[src/rtl/bus_interconnect.sv]
// Round-robin arbitrated, address-decoded interconnect between bus masters and slaves,
// with an error response for unmapped regions and a per-transfer timeout.
module bus_interconnect #(
    parameter int N_MASTERS = 2,
    parameter int N_SLAVES  = 4,
    parameter int ADDR_W    = 32,
    parameter int DATA_W    = 32,
    parameter int DEC_HI    = 31,
    parameter int DEC_LO    = 28,
    parameter logic [N_SLAVES*(DEC_HI-DEC_LO+1)-1:0] SLAVE_BASE = {4'h3, 4'h2, 4'h1, 4'hF},
    parameter int TIMEOUT   = 255
) (
    input  logic                        clk,
    input  logic                        rst,
    input  logic [N_MASTERS-1:0]        m_breq,
    output logic [N_MASTERS-1:0]        m_bgnt,
    input  logic [N_MASTERS-1:0]        m_bstart,
    input  logic [N_MASTERS-1:0]        m_we,
    input  logic [N_MASTERS*ADDR_W-1:0] m_addr,
    input  logic [N_MASTERS*DATA_W-1:0] m_wdata,
    input  logic [N_MASTERS*2-1:0]      m_tsize,
    output logic [N_MASTERS*DATA_W-1:0] m_rdata,
    output logic [N_MASTERS-1:0]        m_bdone,
    output logic [N_MASTERS-1:0]        m_berror,
    output logic [N_SLAVES-1:0]         s_ss,
    output logic                        s_bstart,
    output logic                        s_we,
    output logic [ADDR_W-1:0]           s_addr,
    output logic [DATA_W-1:0]           s_wdata,
    output logic [1:0]                  s_tsize,
    input  logic [N_SLAVES*DATA_W-1:0]  s_rdata,
    input  logic [N_SLAVES-1:0]         s_bdone,
    input  logic [N_SLAVES-1:0]         s_berror
);
    localparam int RW = DEC_HI - DEC_LO + 1;
    localparam int MW = (N_MASTERS > 1) ? $clog2(N_MASTERS) : 1;
    localparam int SW = (N_SLAVES > 1) ? $clog2(N_SLAVES) : 1;
    localparam int TW = $clog2(TIMEOUT + 1);
    localparam logic [TW-1:0] TLAST = TW'(TIMEOUT - 1);
    localparam logic [MW-1:0] MLAST = MW'(N_MASTERS - 1);

    typedef enum logic [1:0] {IDLE, GRANTED, XFER, DERR} state_t;

    state_t            state;
    logic [MW-1:0]     owner;
    logic [MW-1:0]     rr_ptr;
    logic [MW-1:0]     pick;
    logic [SW-1:0]     sel;
    logic [SW-1:0]     hit_idx;
    logic [SW-1:0]     fwd_sel;
    logic [TW-1:0]     tcnt;
    logic              hit;
    logic              fwd;
    logic              timeout;
    logic [ADDR_W-1:0] own_addr;

    // First requester at or after ptr, wrapping.
    function automatic logic [MW-1:0] rr_pick(input logic [N_MASTERS-1:0] req,
                                              input logic [MW-1:0] ptr);
        logic [MW-1:0] r;
        int idx;
        r = ptr;
        for (int i = N_MASTERS - 1; i >= 0; i--) begin
            idx = (int'(ptr) + i) % N_MASTERS;
            if (req[idx]) r = MW'(idx);
        end
        return r;
    endfunction

    // {hit, index}; lowest matching slave index wins.
    function automatic logic [SW:0] decode(input logic [RW-1:0] region);
        logic [SW:0] r;
        r = '0;
        for (int i = N_SLAVES - 1; i >= 0; i--) begin
            if (SLAVE_BASE[i*RW +: RW] == region) r = {1'b1, SW'(i)};
        end
        return r;
    endfunction

    always_comb begin
        own_addr       = m_addr[owner*ADDR_W +: ADDR_W];
        {hit, hit_idx} = decode(own_addr[DEC_HI:DEC_LO]);
        pick           = rr_pick(m_breq, rr_ptr);
        timeout        = (tcnt == TLAST);
    end

    // The bstart cycle of a mapped transfer is forwarded immediately so a
    // zero-wait slave can complete in the same cycle.
    always_comb begin
        m_rdata  = '0;
        m_bdone  = '0;
        m_berror = '0;
        s_ss     = '0;
        s_bstart = 1'b0;
        s_we     = 1'b0;
        s_addr   = '0;
        s_wdata  = '0;
        s_tsize  = '0;
        fwd      = 1'b0;
        fwd_sel  = sel;
        case (state)
            GRANTED: begin
                if (m_bstart[owner] && hit) begin
                    fwd      = 1'b1;
                    fwd_sel  = hit_idx;
                    s_bstart = 1'b1;
                end
            end
            XFER: fwd = 1'b1;
            DERR: begin
                m_bdone[owner]  = 1'b1;
                m_berror[owner] = 1'b1;
            end
            default: ;
        endcase
        if (fwd) begin
            s_ss[fwd_sel] = 1'b1;
            s_we          = m_we[owner];
            s_addr        = own_addr;
            s_wdata       = m_wdata[owner*DATA_W +: DATA_W];
            s_tsize       = m_tsize[owner*2 +: 2];
            m_rdata[owner*DATA_W +: DATA_W] = s_rdata[fwd_sel*DATA_W +: DATA_W];
            m_bdone[owner]  = s_bdone[fwd_sel];
            m_berror[owner] = s_bdone[fwd_sel] & s_berror[fwd_sel];
            if (state == XFER && timeout && !s_bdone[sel]) begin
                m_bdone[owner]  = 1'b1;
                m_berror[owner] = 1'b1;
            end
        end
    end

    always_ff @(posedge clk) begin
        if (rst) begin
            state  <= IDLE;
            owner  <= '0;
            rr_ptr <= '0;
            sel    <= '0;
            tcnt   <= '0;
            m_bgnt <= '0;
        end else begin
            case (state)
                IDLE: begin
                    if (|m_breq) begin
                        owner  <= pick;
                        m_bgnt <= N_MASTERS'(1) << pick;
                        state  <= GRANTED;
                    end
                end
                GRANTED: begin
                    // A start always beats a simultaneous request drop.
                    if (m_bstart[owner]) begin
                        if (hit) begin
                            sel  <= hit_idx;
                            tcnt <= '0;
                            if (!s_bdone[hit_idx]) state <= XFER;
                        end else begin
                            state <= DERR;
                        end
                    end else if (!m_breq[owner]) begin
                        m_bgnt <= '0;
                        rr_ptr <= (owner == MLAST) ? '0 : owner + 1'b1;
                        state  <= IDLE;
                    end
                end
                XFER: begin
                    tcnt <= tcnt + 1'b1;
                    if (s_bdone[sel] || timeout) state <= GRANTED;
                end
                DERR: state <= GRANTED;
                default: state <= IDLE;
            endcase
        end
    end

endmodule

[config.mk]
export PLATFORM = ihp-sg13g2
export DESIGN_NAME = bus_interconnect
export DESIGN_NICKNAME = d
export VERILOG_FILES = /design/src/rtl/bus_interconnect.sv
export SDC_FILE = /design/constraint.sdc
export NUM_CORES = 1
export LEC_CHECK = 0
export BUFFER_PORTS_ARGS = -buffer_cell sg13g2_buf_2
export CORE_MARGIN = 20
export CORE_UTILIZATION = 39
export CTS_CLUSTER_SIZE = 6
export DETAILED_ROUTE_END_ITERATION = 10
export PLACE_DENSITY = 0.84
export SYNTH_ARGS = -nofsm -noshare
export SYNTH_HDL_FRONTEND = slang
export SYNTH_SLANG_ARGS = --single-unit
[constraint.sdc]
create_clock -name clk -period 2.05 [get_ports clk]
set_clock_uncertainty 0.15 [all_clocks]
set_input_delay 0.205 -clock clk [delete_from_list [all_inputs] [get_ports clk]]
set_output_delay 0.205 -clock clk [all_outputs]
set_load 0.05 [all_outputs]
==> results of run 1 <==
-- final cells by class --
class                           count  area share [%]
Timing Repair Buffer              523            53.2
Multi-Input combinational cell    411            39.0
Sequential cell                    16            6.08
Inverter                            6           0.253
Clock buffer                        5           0.562
Tie cell                           16           0.898
-- where the power goes --
part	internal [mW]	switching [mW]
sequential	0.442	0.0108
clock	0.0892	0.0711
combinational	0.794	0.732
-- logic make-up after synthesis --
group                     count (synthesis)
xor gates and xnor gates                  2
DFF                                      16
AOI/OAI and AO/OA                        98
other                                     1
muxes                                    41
buffers and inverters                    53
and+or+nand+nor                         270
-- layer usage --
metal / vias up / part of all wire [%] / wire length [µm]
Metal2: 3125 / 41 / 17000
Metal4: 17 / 12 / 4990
Metal5: - / 0.41 / 170
Metal3: 616 / 46 / 18900
Metal1: 2677 / - / -
-- critical path, cell delays in order, from the launching register on --
cell and delay [ns]:
sg13g2_dfrbpq_2 0.24, sg13g2_mux2_1 0.23, sg13g2_nor2_2 0.10, sg13g2_buf_2 0.12, sg13g2_a21oi_2 0.10, sg13g2_buf_1 0.10
sg13g2_nor2_2 0.08, sg13g2_nor2_2 0.07, sg13g2_nor2_2 0.08, sg13g2_buf_2 0.15, sg13g2_buf_1 0.17, sg13g2_and2_1 0.14
sg13g2_buf_4 0.14
-- sequential cells by signal (all words and copies together) (netlist names) --
signal,cells
owner,1
state,2
rr_ptr,1
m_bgnt,2
tcnt,8
sel,2
-- worst min-delay path by stage --
| stage | slack, ns | end | start |
|---|---|---|---|
| 2_1_floorplan | 0.15 | tcnt[7]$_SDFFE_PP0P_ | tcnt[7]$_SDFFE_PP0P_ |
| 3_3_place_gp | 0.13 | m_bgnt[1]$_SDFFE_PP0P_ | m_bgnt[1]$_SDFFE_PP0P_ |
| 3_5_place_dp | 0.14 | m_bgnt[1]$_SDFFE_PP0P_ | m_bgnt[1]$_SDFFE_PP0P_ |
| 4_1_cts | 0.004 | m_bgnt[1]$_SDFFE_PP0P_ | rst |
| 5_1_grt | 0.004 | m_bgnt[1]$_SDFFE_PP0P_ | rst |
| 6_report | 0.01 | m_bgnt[1]$_SDFFE_PP0P_ | rst |
-- through the flow --
stage                     cells  util [%]  cell area, µm²
final                       977      85.6           12900
after global routing        977      85.6           12900
after CTS                   959      71.8           10800
after detailed placement    944      67.4           10200
after global placement      944      67.4           10200
after floorplan             496         -            6240
-- cell usage in the layout (no fill, tap or decap) --
| cell | synthesis | routed |
|---|---|---|
| sg13g2_buf_2 | 12 | 299 |
| sg13g2_buf_8 | 3 | 101 |
| sg13g2_and2_1 | 102 | 100 |
| sg13g2_a21oi_1 | 79 | 78 |
| sg13g2_buf_4 | 3 | 60 |
| sg13g2_nor2_2 | 2 | 59 |
| sg13g2_buf_1 | 25 | 55 |
| sg13g2_mux4_1 | 35 | 35 |
| sg13g2_nor2_1 | 82 | 25 |
| sg13g2_nor2b_2 | 0 | 20 |
| sg13g2_tiehi | 1 | 16 |
| sg13g2_dfrbpq_1 | 16 | 15 |
| sg13g2_nor2b_1 | 34 | 14 |
| sg13g2_o21ai_1 | 13 | 13 |
| sg13g2_buf_16 | 4 | 13 |
| sg13g2_nand2_1 | 12 | 10 |
| sg13g2_nand2b_1 | 9 | 9 |
| sg13g2_nor3_1 | 9 | 7 |
| sg13g2_inv_1 | 6 | 6 |
| sg13g2_mux2_1 | 5 | 4 |
| sg13g2_or2_1 | 4 | 4 |
| sg13g2_and3_1 | 5 | 4 |
| sg13g2_nor3_2 | 2 | 4 |
| sg13g2_nand4_1 | 3 | 3 |
| sg13g2_nand3b_1 | 3 | 3 |
| sg13g2_mux2_2 | 1 | 2 |
| sg13g2_a21oi_2 | 1 | 2 |
| sg13g2_a22oi_1 | 2 | 2 |
| sg13g2_a221oi_1 | 2 | 2 |
| sg13g2_nand2_2 | 0 | 2 |
| sg13g2_and2_2 | 0 | 2 |
| sg13g2_nand3_1 | 2 | 2 |
| sg13g2_xor2_1 | 2 | 2 |
| sg13g2_and4_1 | 1 | 1 |
| sg13g2_and3_2 | 0 | 1 |
| sg13g2_a21o_1 | 1 | 1 |
| sg13g2_dfrbpq_2 | 0 | 1 |
-- repair_timing --
action	4_1_cts	5_1_grt
setup endpoints to repair	126	133
pin swaps	6	51
gates resized for setup	95	281
setup buffers	10	19
==> results.tsv, run 1 <==
metric	value	unit
dp.final_hpwl	27200	µm
netlist_area	0.00613	mm²
dominantRegCellSynth	sg13g2_dfrbpq_1	
holdBufCountCts	0	
core	0.0151	mm²
crit_start	owner$_SDFFE_PP0P_	
worstSetupPathType	reg2out	
detailroute.via_count	6435	
grt_use_metal3	25.6	%
place_congestion	0.702	
grt-ovfl-total	0	
result_of_the_run	complete, but fails checks	
clk_latency	0.18	ns
grt_use_metal4	1.97	%
drv_cap	0	
pwr_density_cell	166	mW/mm²
timing.setup.tns	-15.18	ns
initial_core_util	40.6	%
xor_xnor_share_of_the_synthesized_area	0.473	%
cell_count_after_synthesis	481	
max_freq	442	MHz
initialDrtViolationCount	719	
seq_area_frac_synth	12.8	%
groute.usage.overall	15.3	%
ant_diodes	0	
complex_gate_fraction_of_the_synthesized_area	14.9	%
failed_checks	negative setup slack	
layout_min_cycle_time	2.26	ns
tap-cell-count	0	
critPathRequiredTime	1.69	ns
drv_slew	0	
timing.reg2reg.setup_slack	0.15	ns
drt_pre_antenna_iters	5	
fanout_violations	0	
period_share	110	%
nets	1255	
groute.layer.metal2.usage	34.8	%
cts.sinks	16	
max-vdd-ir-drop	3.67	mV
dominant_combinational_cell_family_by_area_after_synthesis	simple AND/OR/NAND/NOR gates	
synth_simple_gate_area_share	38.1	%
timing.hold.worst_path_depth	2	
worstSetupStartpointType	register	
static-leakage-power	338	nW
die_h	165	µm
path_clk_slew	0.04	ns
holdCritPathClass	in2reg	
timing.final.hold_violations	0	
place_ws	-0.00626	ns
seq_cells_post_synth	16	
ys.warnings.count	1	
yosys.cell_count.top_type	sg13g2_and2_1	
route.detailed.drc	0	
highest_net_fanout_along_the_worst_path	8	
nFillCells	410	
numPortBuffers	417	
clock_path_buffers	2	
ys_types	32	
yosys.area.top_type	sg13g2_mux4_1	
std_cell_rows	32	
netlist.area_leader.share	21.7	%
total_power	2.14	mW
vias_in_the_first_global_route	5199	
layout-drive-gt1-share	57.9	%
drt-wirelength-per-cell	42.0	µm
finalSetupViolations	126	
setup.worst_path.end_class	output pin	
fin_worst_hold_slack	0.0100	ns
top_usage_layer	Metal2	
worst_slack	-0.212	ns
ctsHtreeMaxLevel	2	
grt_pass1_wl	44500	µm
detail_route.wirelength	41000	µm
grt_max_degree	9	
top_cells_by_area_synth	sg13g2_mux4_1, sg13g2_and2_1, sg13g2_dfrbpq_1	
crit-reg2reg-capture	state[1]$_SDFFE_PP0P_	
regToRegStartpoint	owner$_SDFFE_PP0P_	
synthToLayoutAreaGrowth	111	%
maxSlewHeadroom	88.8	%
multi_input_area	0.00503	mm²
antenna_found_initial	0	
worst_setup_path_endpoint	m_rdata[15]	
floorplan.die_area	0.0274	mm²
postRouteAntennaNets	0	
cts_buffers	5	
area_taken_by_flip_flops_and_latches	786	µm²
syn_avg_cell_area	12.7	µm²
yosys-top-cells-count	sg13g2_and2_1, sg13g2_nor2_1, sg13g2_a21oi_1, sg13g2_mux4_1, sg13g2_nor2b_1	
io_pins	418	
setup_repair_after_global_routing_missed_its_margin	true	
depth_of_the_worst_register_to_register_path	11	
cp_data_arrival_time	1.91	ns
clock_tree.root_cell	sg13g2_buf_4	
post_synth_mux_area_share	23.6	%
max_slew.worst_pin.slew	0.281	ns
drt-vias-per-instance	6.59	
cts_tree	done	
die-width	165	µm
No activity file was read; power rests on OpenSTA's default activity.
==> inputs of run 2 (changes only) <==
clock period = 2.1 ns   (was 2.05 ns; I/O delays follow)
==> run 2 against run 1 <==
Hold slack gained 0.0016 ns; register-to-register slack gained 0.10 ns; global-route usage shrank 0.18 points; sequential share of layout area grew 0.35 points; design area shrank 5.4%; the run still ends with negative setup slack unresolved; utilization shrank 4.7 points; largest cell class unchanged.
==> results.tsv, run 2 (synthesis gave the netlist of run 1 again) <==
metric	value	unit	change
die-width	165	µm	unchanged
max_freq	443	MHz	
cp_data_arrival_time	1.90	ns	about the same
ctsHtreeMaxLevel	2		unchanged
highest_layer_used_for_signal_routing	Metal5		
result_of_the_run	complete, but fails checks		
internal_power	1.22	mW	-8.0%
metal2Wirelength	16400	µm	-3.4%
drv_cap	0		unchanged
path_clk_slew	0.04	ns	about the same
cts_tree	done		
critPathRequiredTime	1.74	ns	+0.05 ns
setup.worst_path.end_class	output pin		
netSwitchingFraction	38.2	%	+0.16 points
core	0.0151	mm²	unchanged
dp.final_hpwl	27300	µm	+0.48%
groute.usage.overall	15.1	%	-0.18 points
most_frequent_cells_in_the_layout	sg13g2_buf_2, sg13g2_and2_1, sg13g2_buf_8		
max-vdd-ir-drop	2.98	mV	-19%
timing.final.hold_violations	0		unchanged
finalSetupViolations	67		-47%
holdBufCountCts	0		unchanged
route.detailed.drc	0		unchanged
drt-vias-per-instance	6.34		-3.7%
setup_repair_after_global_routing_missed_its_margin	true		
vias_in_the_first_global_route	5379		+3.5%
grt_pass1_wl	44100	µm	-0.74%
layout.cell_area.non_filler	0.0122	mm²	-5.4%
tap-cell-count	0		unchanged
maxSlewHeadroom	90.5	%	+1.7 points
total_power	1.97	mW	-7.7%
wl_metal3	18100	µm	-4.0%
static-leakage-power	350	nW	+3.8%
antenna_found_initial	0		unchanged
postRouteAntennaNets	0		unchanged
std_cell_rows	32		unchanged
multi_input_area	0.00493	mm²	-2.1%
reported_net_switching_power	0.754	mW	-7.4%
relative_contribution_of_combinational_cells_to_total_power	69.3	%	-2.0 points
worst_slack	-0.159	ns	+0.0528 ns
drt-wirelength-per-cell	39.8	µm	-5.3%
timing.hold.worst_path_depth	2		unchanged
area_taken_by_flip_flops_and_latches	786	µm²	unchanged
postLayoutCoreUtil	81.0	%	-4.7 points
grt-ovfl-total	0		unchanged
clock_tree.root_cell	sg13g2_buf_4		
placed_area	0.0102	mm²	+0.45%
fin_worst_hold_slack	0.0117	ns	+0.00162 ns
layout.cells.most_common	sg13g2_buf_2		
drt_pre_antenna_iters	4		-1
worstSetupStartpointType	register		
p_seq_share	22.3	%	+1.1 points
holdCritPathClass	in2reg		
detail_route.wirelength	38700	µm	-5.7%
cts_buffers	5		unchanged
drv_slew	0		unchanged
layout-drive-gt1-share	55.1	%	-2.8 points
clk_latency	0.19	ns	about the same
die_h	165	µm	unchanged
synthToLayoutAreaGrowth	99.3	%	
initial_core_util	40.6	%	unchanged
clock_path_buffers	2		unchanged
cts.sinks	16		unchanged
period_share	108	%	
layout_min_cycle_time	2.26	ns	
highest_net_fanout_along_the_worst_path	6		-2
numPortBuffers	417		unchanged
largest_register	tcnt		
power.share.clock	8.4	%	+0.9 points
fanout_violations	0		unchanged
floorplan.die_area	0.0274	mm²	unchanged
nFillCells	510		+24%
largest_register_ffs	8		unchanged
grt_max_degree	9		unchanged
pwr_density_cell	162	mW/mm²	-2.4%
max_slew.worst_pin.slew	0.239	ns	-0.0426 ns
worstSetupPathType	reg2out		
detailroute.via_count	6173		-4.1%
initialDrtViolationCount	653		-9.2%
detailroute.wirelength.metal4	4090	µm	-18%
nets	1251		-0.32%
failed_checks	negative setup slack		
ant_diodes	0		unchanged
io_pins	418		unchanged
place_congestion	0.734		+4.5%
depth_of_the_worst_register_to_register_path	12		+1
## run 2: area by class of cell
cell class / instances / share of cell area, %
sequential: 16 / 6.43
clock buffer: 5 / 0.594
timing repair buffer: 519 / 51.4
tie: 16 / 0.950
inverter: 6 / 0.267
multi-input combinational: 411 / 40.3
## run 2: per-stage QoR
| step | worst slack [ns] | cells | TNS, ns |
|---|---|---|---|
| 6_report | -0.159 | 973 | -4.91 |
| 5_1_grt | -0.233 | 973 | -10.93 |
| 4_1_cts | -0.0271 | 964 | -0.261 |
| 3_5_place_dp | -0.0999 | 949 | -1.82 |
| 3_3_place_gp | -0.0149 | 948 | -0.0483 |
| 2_1_floorplan | 0.0867 | 496 | 0 |
## run 2: repair_timing
item / 4_1_cts / 5_1_grt
pin swaps: 5 / 9
gates cloned: 0 / 0
gates resized for setup: 120 / 158
setup buffers: 10 / 9
setup endpoints to repair: 127 / 125
## run 2: per-layer routing
layer | vias up | GRT usage [%]
Metal5 | - | 0
Metal4 | 8 | 1.68
Metal3 | 541 | 25.4
Metal2 | 2961 | 34.6
Metal1 | 2663 | -
## run 2: worst max-delay path, stage by stage, from the launching register on
cell and delay, ns:
sg13g2_dfrbpq_2 0.25, sg13g2_buf_8 0.10, sg13g2_mux2_1 0.18, sg13g2_and2_2 0.11, sg13g2_and3_1 0.09, sg13g2_a221oi_1 0.09, sg13g2_buf_2 0.14, sg13g2_buf_8 0.11
sg13g2_mux4_1 0.26, sg13g2_a22oi_1 0.18, sg13g2_nor2_1 0.08, sg13g2_buf_4 0.12
## run 2: worst paths after layout
path / to / from / slack (ns)
setup reg to reg: tcnt[2]$_SDFFE_PP0P_ / owner$_SDFFE_PP0P_ / 0.25
hold / removal: rr_ptr$_SDFFE_PP0P_ / rst / 0.01
hold reg to reg: m_bgnt[1]$_SDFFE_PP0P_ / m_bgnt[1]$_SDFFE_PP0P_ / 0.17
setup / recovery: m_berror[1] / owner$_SDFFE_PP0P_ / -0.16
## run 2: power groups by stage
stage / clock [mW] / sequential (mW) / combinational [mW]
after floorplan: 0 / 0.446 / 0.717
after global placement: 0 / 0.444 / 1.06
after detailed placement: 0 / 0.444 / 1.08
after CTS: 0.166 / 0.440 / 1.17
after global routing: 0.182 / 0.442 / 1.42
final: 0.165 / 0.441 / 1.37
==> inputs of run 3 (changes only) <==
CORE_ASPECT_RATIO = 0.8   (was unset)
CORE_MARGIN = unset   (was 20)
==> run 3 against run 2 <==
The flow still finishes with violations (negative setup slack); maximum frequency grew 4.5%; wire length shrank 15%; register-to-register slack gained 0.15 ns; final cell count shrank 1.6%; design area shrank 7.6%; largest cell class unchanged.
==> results.tsv, run 3 (synthesis gave the netlist of run 1 again) <==
metric	value	unit	change
internal_power	1.20	mW	-1.4%
power.share.clock	13.6	%	+5.2 points
vias_in_the_first_global_route	5139		-4.5%
nets	1235		-1.3%
setup.worst_path.end_class	output pin		
holdBufCountCts	0		unchanged
ant_diodes	0		unchanged
grt-ovfl-total	0		unchanged
drt_pre_antenna_iters	5		+1
die_h	147	µm	-11%
critPathRequiredTime	1.74	ns	about the same
route.detailed.drc	0		unchanged
layout.cell_area.non_filler	0.0113	mm²	-7.6%
io_pins	418		unchanged
netSwitchingFraction	36.7	%	-1.5 points
detail_route.wirelength	33000	µm	-15%
initialDrtViolationCount	546		-16%
grt_max_degree	9		unchanged
cts_tree	done		
drt-wirelength-per-cell	34.5	µm	-13%
placed_area	0.0100	mm²	-1.7%
max_slew.worst_pin.slew	0.215	ns	-0.0231 ns
max-vdd-ir-drop	4.32	mV	+45%
largest_register	tcnt		
cp_data_arrival_time	1.80	ns	-0.10 ns
pwr_density_cell	168	mW/mm²	+4.2%
reported_net_switching_power	0.697	mW	-7.6%
area_taken_by_flip_flops_and_latches	786	µm²	unchanged
place_congestion	0.726		-1.1%
detailroute.wirelength.metal4	2550	µm	-38%
p_seq_share	23.4	%	+1.1 points
layout.cells.most_common	sg13g2_buf_2		
result_of_the_run	complete, but fails checks		
initial_core_util	40.1	%	-0.57 points
most_frequent_cells_in_the_layout	sg13g2_buf_2, sg13g2_and2_1, sg13g2_nor2_1		
timing.final.hold_violations	0		unchanged
grt_pass1_wl	42700	µm	-3.2%
multi_input_area	0.00485	mm²	-1.7%
drt-vias-per-instance	5.78		-8.9%
holdCritPathClass	in2reg		
path_clk_slew	0.02	ns	-0.02 ns
clock_tree.root_cell	sg13g2_buf_8		
failed_checks	negative setup slack		
fin_worst_hold_slack	0.0622	ns	+0.0505 ns
clock_path_buffers	2		unchanged
detailroute.via_count	5531		-10%
dp.final_hpwl	25700	µm	-6.0%
layout_min_cycle_time	2.16	ns	-0.0969 ns
groute.usage.overall	15.2	%	+0.089 points
period_share	103	%	-4.6 points
antenna_found_initial	0		unchanged
highest_net_fanout_along_the_worst_path	8		+2
synthToLayoutAreaGrowth	84.1	%	
numPortBuffers	417		unchanged
fanout_violations	0		unchanged
largest_register_ffs	8		unchanged
place_ws	-0.0935	ns	+0.00643 ns
worstSetupStartpointType	register		
setup_repair_after_global_routing_missed_its_margin	true		
relative_contribution_of_combinational_cells_to_total_power	63.0	%	-6.3 points
worstSetupPathType	reg2out		
std_cell_rows	29		-9.4%
cts.sinks	16		unchanged
static-leakage-power	370	nW	+5.7%
tap-cell-count	0		unchanged
clk_latency	0.14	ns	-0.05 ns
die-width	175	µm	+5.9%
drv_cap	0		unchanged
metal2Wirelength	15500	µm	-5.7%
wl_metal3	15000	µm	-17%
cts_buffers	5		unchanged
ctsHtreeMaxLevel	2		unchanged
maxSlewHeadroom	91.4	%	+0.92 points
finalSetupViolations	44		-34%
floorplan.die_area	0.0258	mm²	-5.8%
timing.setup.tns	-0.888	ns	+4.02 ns
postRouteAntennaNets	0		unchanged
worst_slack	-0.0619	ns	+0.0969 ns
drv_slew	0		unchanged
core	0.0153	mm²	+1.4%
nFillCells	726		+42%
layout-drive-gt1-share	51.4	%	-3.7 points
total_power	1.90	mW	-3.7%
max_freq	463	MHz	+4.5%
-- run 3: layer usage --
layer	vias to the layer above	part of all wire, %	track usage (%)
Metal1	2634	-	-
Metal2	2560	47	36.4
Metal3	333	45	24.7
Metal4	4	7.7	1.26
Metal5	-	0.021	0
-- run 3: area by class of cell --
class / instances / area share [%]
Clock buffer: 5 / 1.04
Tie cell: 16 / 1.03
Timing Repair Buffer: 503 / 47.8
Sequential cell: 16 / 6.96
Inverter: 6 / 0.289
Multi-Input combinational cell: 411 / 42.9
-- run 3: stage by stage --
step / std cells / utilization (%)
floorplan: 496 / -
global placement: 938 / 65.6
global route: 957 / 73.7
CTS: 944 / 69.4
detailed placement: 938 / 65.6
finish: 957 / 73.7
-- run 3: timing repair --
| action | CTS | global route |
|---|---|---|
| hold endpoints to repair | 0 | 0 |
| setup endpoints to repair | 125 | 125 |
| pin swaps | 2 | 12 |
| setup buffers | 1 | 13 |
| gates resized for setup | 85 | 91 |
-- run 3: power groups by stage --
| stage | combinational [mW] | sequential [mW] | clock [mW] |
|---|---|---|---|
| 2_1_floorplan | 0.717 | 0.446 | 0 |
| 3_3_place_gp | 1.03 | 0.445 | 0 |
| 3_5_place_dp | 1.05 | 0.446 | 0 |
| 4_1_cts | 1.09 | 0.443 | 0.263 |
| 5_1_grt | 1.26 | 0.445 | 0.274 |
| 6_report | 1.20 | 0.444 | 0.259 |
-- run 3: path summary, 6_finish.rpt --
path / end / slack (ns) / startpoint / cells past startpoint
setup reg to reg: tcnt[2]$_SDFFE_PP0P_ / 0.40 / owner$_SDFFE_PP0P_ / 10
hold / removal: owner$_SDFFE_PP0P_ / 0.06 / rst / 2
hold reg to reg: m_bgnt[1]$_SDFFE_PP0P_ / 0.15 / m_bgnt[1]$_SDFFE_PP0P_ / 2
setup / recovery: m_berror[0] / -0.06 / owner$_SDFFE_PP0P_ / 9
-- run 3: critical path: stages, from the launching register on --
cell	delay, ns
sg13g2_dfrbpq_2	0.22
sg13g2_mux2_1	0.19
sg13g2_and4_1	0.22
sg13g2_a21oi_2	0.05
sg13g2_a221oi_1	0.21
sg13g2_buf_8	0.16
sg13g2_mux4_1	0.26
sg13g2_a22oi_1	0.17
sg13g2_nor3_2	0.09
sg13g2_buf_8	0.11
